**config.mk**
```make
export PLATFORM = asap7
export DESIGN_NAME = ram_256x16_arb
export DESIGN_NICKNAME = d
export VERILOG_FILES = /design/src/rtl/ram_arb_pkg.sv /design/src/rtl/ram_rr_arb2.sv /design/src/rtl/ram_256x16_arb.sv
export SDC_FILE = /design/constraint.sdc
export NUM_CORES = 1
export LEC_CHECK = 0
export BUFFER_PORTS_ARGS = -buffer_cell BUFx2_ASAP7_75t_R
export CORE_MARGIN = 2
export CORE_UTILIZATION = 35
export CORNER = WC
export CTS_CLUSTER_SIZE = 25
export DETAILED_ROUTE_END_ITERATION = 16
export HOLD_SLACK_MARGIN = 10.0
export PLACE_DENSITY = 0.9
export SETUP_SLACK_MARGIN = 40.0
export SLEW_MARGIN = 0
export SYNTH_ARGS = -nofsm -noshare
export SYNTH_HDL_FRONTEND = slang
export SYNTH_HIERARCHICAL = 1
export SYNTH_MINIMUM_KEEP_SIZE = 0
export SYNTH_SLANG_ARGS = --single-unit
export TNS_END_PERCENT = 10
```
**constraint.sdc**
```tcl
# times in ps, capacitances in fF
create_clock -name clk -period 690 [get_ports clk]
set_input_delay 34.5 -clock clk [delete_from_list [all_inputs] [get_ports clk]]
set_output_delay 34.5 -clock clk [all_outputs]
set_load 1 [all_outputs]
```
**src/rtl/ram_arb_pkg.sv**
```systemverilog
// Shared constants and types for the two-port 256x16 RAM arbiter.
// The init sweep is compiled in with RAM_ARB_INIT_EN.
package ram_arb_pkg;
  localparam int ADDR_W_DEF = 8;
  localparam int DATA_W_DEF = 16;
  localparam logic [15:0] INIT_VAL_DEF = 16'h0000;

  localparam int P0 = 0;
  localparam int P1 = 1;

  typedef enum logic {INIT, RUN} state_t;
endpackage

```
**src/rtl/ram_rr_arb2.sv**
```systemverilog
// Two-way round-robin arbiter; 'last' remembers the most recently granted port.
module ram_rr_arb2
  import ram_arb_pkg::*;
(
  input  logic clk,
  input  logic rst_n,
  input  logic req0,
  input  logic req1,
  input  logic en,
  output logic gnt0,
  output logic gnt1
);

  logic last;

  // On a tie the port that did not win last time goes first.
  always_comb begin
    gnt0 = 1'b0;
    gnt1 = 1'b0;
    if (en) begin
      if (req0 && req1) begin
        if (last == 1'(P0)) gnt1 = 1'b1;
        else                gnt0 = 1'b1;
      end else begin
        gnt0 = req0;
        gnt1 = req1;
      end
    end
  end

  always_ff @(posedge clk or negedge rst_n) begin
    if (!rst_n)    last <= 1'(P1);
    else if (gnt0) last <= 1'(P0);
    else if (gnt1) last <= 1'(P1);
  end

endmodule

```
**src/rtl/ram_256x16_arb.sv**
```systemverilog
// Arbiter/sequencer sharing one ram_256x16A macro between two req/gnt clients.
// Define RAM_ARB_INIT_EN to clear the array with a 256-cycle sweep after reset.
module ram_256x16_arb
  import ram_arb_pkg::*;
#(
  parameter int ADDR_W = ADDR_W_DEF,
  parameter int DATA_W = DATA_W_DEF,
  parameter logic [DATA_W-1:0] INIT_VAL = DATA_W'(INIT_VAL_DEF)
) (
  input  logic              clk,
  input  logic              rst_n,
  input  logic              req0,
  input  logic              we0,
  input  logic [ADDR_W-1:0] addr0,
  input  logic [DATA_W-1:0] wdata0,
  output logic              gnt0,
  output logic              rvld0,
  input  logic              req1,
  input  logic              we1,
  input  logic [ADDR_W-1:0] addr1,
  input  logic [DATA_W-1:0] wdata1,
  output logic              gnt1,
  output logic              rvld1,
  output logic [DATA_W-1:0] rdata,
  output logic              busy,
  output logic [ADDR_W-1:0] ram_a,
  output logic [DATA_W-1:0] ram_d,
  output logic              ram_wen,
  output logic              ram_cen,
  input  logic [DATA_W-1:0] ram_q
);

  // Handshake: a transfer happens in any cycle with reqN && gntN; the client
  // holds reqN and its command stable until then, and read data comes back on
  // rdata with rvldN exactly one cycle after the accepting cycle.
  logic              init_act;
  logic [ADDR_W-1:0] init_a;
  logic              arb_en;

`ifdef RAM_ARB_INIT_EN
  state_t            state, state_nxt;
  logic [ADDR_W-1:0] init_cnt, init_cnt_nxt;

  always_ff @(posedge clk or negedge rst_n) begin
    if (!rst_n) begin
      state    <= INIT;
      init_cnt <= '0;
    end else begin
      state    <= state_nxt;
      init_cnt <= init_cnt_nxt;
    end
  end

  // The counter wraps to 0 on the same edge that leaves INIT.
  always_comb begin
    state_nxt    = state;
    init_cnt_nxt = init_cnt;
    if (state == INIT) begin
      init_cnt_nxt = init_cnt + ADDR_W'(1);
      if (&init_cnt) state_nxt = RUN;
    end
  end

  assign init_act = (state == INIT);
  assign init_a   = init_cnt;
`else
  assign init_act = 1'b0;
  assign init_a   = '0;
`endif

  assign busy   = init_act;
  assign arb_en = rst_n & ~init_act;

  ram_rr_arb2 u_arb (
    .clk   (clk),
    .rst_n (rst_n),
    .req0  (req0),
    .req1  (req1),
    .en    (arb_en),
    .gnt0  (gnt0),
    .gnt1  (gnt1)
  );

  // The macro stays deselected while reset is asserted.
  always_comb begin
    ram_cen = 1'b1;
    ram_wen = 1'b1;
    ram_a   = '0;
    ram_d   = '0;
    if (rst_n) begin
      if (init_act) begin
        ram_cen = 1'b0;
        ram_wen = 1'b0;
        ram_a   = init_a;
        ram_d   = INIT_VAL;
      end else if (gnt0) begin
        ram_cen = 1'b0;
        ram_wen = ~we0;
        ram_a   = addr0;
        ram_d   = wdata0;
      end else if (gnt1) begin
        ram_cen = 1'b0;
        ram_wen = ~we1;
        ram_a   = addr1;
        ram_d   = wdata1;
      end
    end
  end

  always_ff @(posedge clk or negedge rst_n) begin
    if (!rst_n) begin
      rvld0 <= 1'b0;
      rvld1 <= 1'b0;
    end else begin
      rvld0 <= gnt0 & ~we0;
      rvld1 <= gnt1 & ~we1;
    end
  end

  assign rdata = ram_q;

endmodule

```
==> impl_metrics.json <==
{
  "cts_buffer_depth": 2,
  "die_area_um2": 90.2,
  "cellPowerDensity_mw_per_mm2": 1630,
  "maxCapViolCount": 0,
  "combPwrFrac_pct": 54.5,
  "critPathArrivalTime_ps": 445,
  "layout.nets": 211,
  "period_share_pct": 69.6,
  "drcViolationCount": 0,
  "viasPerCell": 6.34,
  "wl_m4_um": 88,
  "antenna_left": 0,
  "core_area_um2": 27.7,
  "postPlaceCellArea_um2": 13.4,
  "critPathCaptureType": "primary output",
  "netlist.area_leader.share_pct": 25.3,
  "globalRoute.totalOverflow": 0,
  "max_freq_mhz": 2080,
  "syn_area_um2": 10.6,
  "cts_buffers": 3,
  "place_congestion": 0.566,
  "synthArstFlopShare_pct": 100,
  "critPathSlowestCell": "DFFASRHQNx1",
  "timing.final.crit_period_ps": 480,
  "grt_pass1_vias": 1056,
  "post-route-util_pct": 49.8,
  "dp_hpwl_um": 342,
  "yosysTopAreaCell": "AO32x1",
  "antenna_cells": 0,
  "rrSetupSlack_ps": 328,
  "hold_viol_final": 0,
  "htreeDepth": 1,
  "criticalPathCategory": "flop to primary output",
  "max_stage_delay_ps": 110,
  "yosysWarnings": 33,
  "die_w_um": 9.50,
  "cp_max_fo": 25,
  "fin_area_um2": 13.8,
  "grt_max_degree": 26,
  "track_usage_pct": 5.01,
  "cts_sinks": 3,
  "fin_ws_ps": 210,
  "required_ps": 656,
  "clockRootBuffer": "BUFx2",
  "switching_share_pct": 33.4,
  "synth.area.top_cells": "AO32x1 25%, BUFx3 17%, BUFx2 15%, DFFASRHQNx1 11%, BUFx12f 5.0%",
  "finClkSkew_ps": 1.97,
  "drive_gt1_share_pct": 70.0,
  "start_util_pct": 38.2,
  "port_buffers": 83,
  "yosysMostFrequentCell": "AO32x1",
  "wl_um": 399,
  "dr_wl_m3_um": 132,
  "slew-limit-headroom_pct": 59.2,
  "synth_common_cells": "23 x AO32x1, 22 x BUFx2, 20 x BUFx3",
  "yosys_most_used_dff": "DFFASRHQNx1",
  "synth.yosys.seq_area_share_pct": 10.7,
  "synth_cells": 98,
  "wl_per_cell_um": 2.24,
  "worst_slew_pin_slew_ps": 131,
  "sequentialPowerShare_pct": 16.6,
  "nFillCells": 138,
  "cp_cell_sequence": "NAND2x1, AND3x1, INVx2, AO32x1, BUFx2",
  "area_growth_pct": 30.3,
  "vias": 1129,
  "status": "finished clean",
  "ys_types": 23,
  "cellLeakagePower_nw": 173,
  "rows": 19,
  "grt_pass1_wl_um": 564,
  "rsz0062_at_grt": "no",
  "drt_first_iter_violations": 13,
  "pwr-share-clk_pct": 28.9,
  "die_h_um": 9.50,
  "tritoncts": "done",
  "whs_ps": 14.1,
  "drv_slew": 0,
  "final-setup-viol-count": 0,
  "avgSynthCellArea_um2": 0.108,
  "intPower_mw": 0.0148,
  "clk_pin_slew_ps": 14,
  "clkLatencyLatePin_ps": 50,
  "synth-seq-cells": 3,
  "drt_pass1_iterations": 3,
  "netSwitchingPower_mw": 0.00749,
  "cts_setup_buffers": 0,
  "place_ws_ps": 268,
  "ir_drop_mv": 0.525,
  "cp-start-kind": "flop",
  "ios": 117,
  "hp-class": "input port to async pin",
  "tns_ps": 0,
  "wl_m2_um": 122
}
final timing paths:
kind,start,end,cells after the start
min in group clk,we1,rvld1$_DFF_PN0_,3
min,rst_n,rvld1$_DFF_PN0_,2
max,u_arb/last$_DFFE_PN1P_,ram_a[7],5
max reg2reg,u_arb/last$_DFFE_PN1P_,rvld0$_DFF_PN0_,4
max in group asynchronous,rst_n,u_arb/last$_DFFE_PN1P_,2
min reg2reg,u_arb/last$_DFFE_PN1P_,u_arb/last$_DFFE_PN1P_,2
worst max-delay path, delay by kind of cell, from the launching register on:
family,cells,cell delay [ps]
compound gates,1,60
buf+inv,2,107
flops,1,110
simple gates,2,110
state kept, by name, indices dropped and copies added, names as in the netlist:
signal      flops
rvld0           1
rvld1           1
u_arb/last      1
layout by cell type (no fill, tap or decap):
cell type	synthesis	layout
AOI21x1	1	1
AND3x1	3	3
OA211x2	1	1
OR2x2	1	1
AO32x1	23	23
NOR2x1	1	1
OAI21x1	1	1
INVx1	3	3
TIELOx1	1	1
AND2x2	1	1
TIEHIx1	2	3
NAND3x1	1	1
DFFASRHQNx1	3	3
INVx2	2	2
AND2x4	2	2
NAND2x1	2	2
BUFx2	22	89
AO31x2	1	1
OA31x2	1	1
metrics by stage:
step / std cells / total power [mW]
final: 178 / 0.0224
after global routing: 178 / 0.0238
after CTS: 178 / 0.0226
after detailed placement: 172 / 0.0159
after global placement: 172 / 0.0156
after floorplan: 99 / 0.0138
cell families after synthesis:
family | after synthesis | synth area share [%]
AND/OR/NAND/NOR | 11 | 10.9
buffers and inverters | 53 | 44.2
other | 3 | 1.24
flip-flops | 3 | 10.7
AO/OA/AOI/OAI | 28 | 32.9
routing by layer:
metal	up-vias	GRT usage (%)	share of wire, %
M1	398	-	-
M2	527	9.30	31
M3	135	7.16	33
M4	65	4.26	22
M5	4	4.59	14
M6	0	0.139	0
M7	-	0	0
power by group through the flow:
stage	registers (mW)	logic, mW	clock network [mW]
after global placement	0.00373	0.0119	0
final	0.00372	0.0122	0.00649
after detailed placement	0.00376	0.0121	0
after CTS	0.00372	0.0123	0.00657
after global routing	0.00376	0.0128	0.00715
after floorplan	0.00372	0.0101	0
what timing repair did:
action / 4_1_cts / 5_1_grt
hold buffers: 2 / 0
endpoints found under the hold margin: 4 / 0
resized for setup: 0 / 0
final cells by class:
type	count	area, µm²	share of cell area, %
inverter	5	0.248	1.80
tap	38	1.11	8.03
tie	4	0.175	1.27
timing repair buffer	85	6.20	44.9
clock buffer	4	0.292	2.11
sequential	3	1.14	8.25
multi-input combinational	39	4.64	33.6
Note: power is estimated with default switching activity, not from simulation.
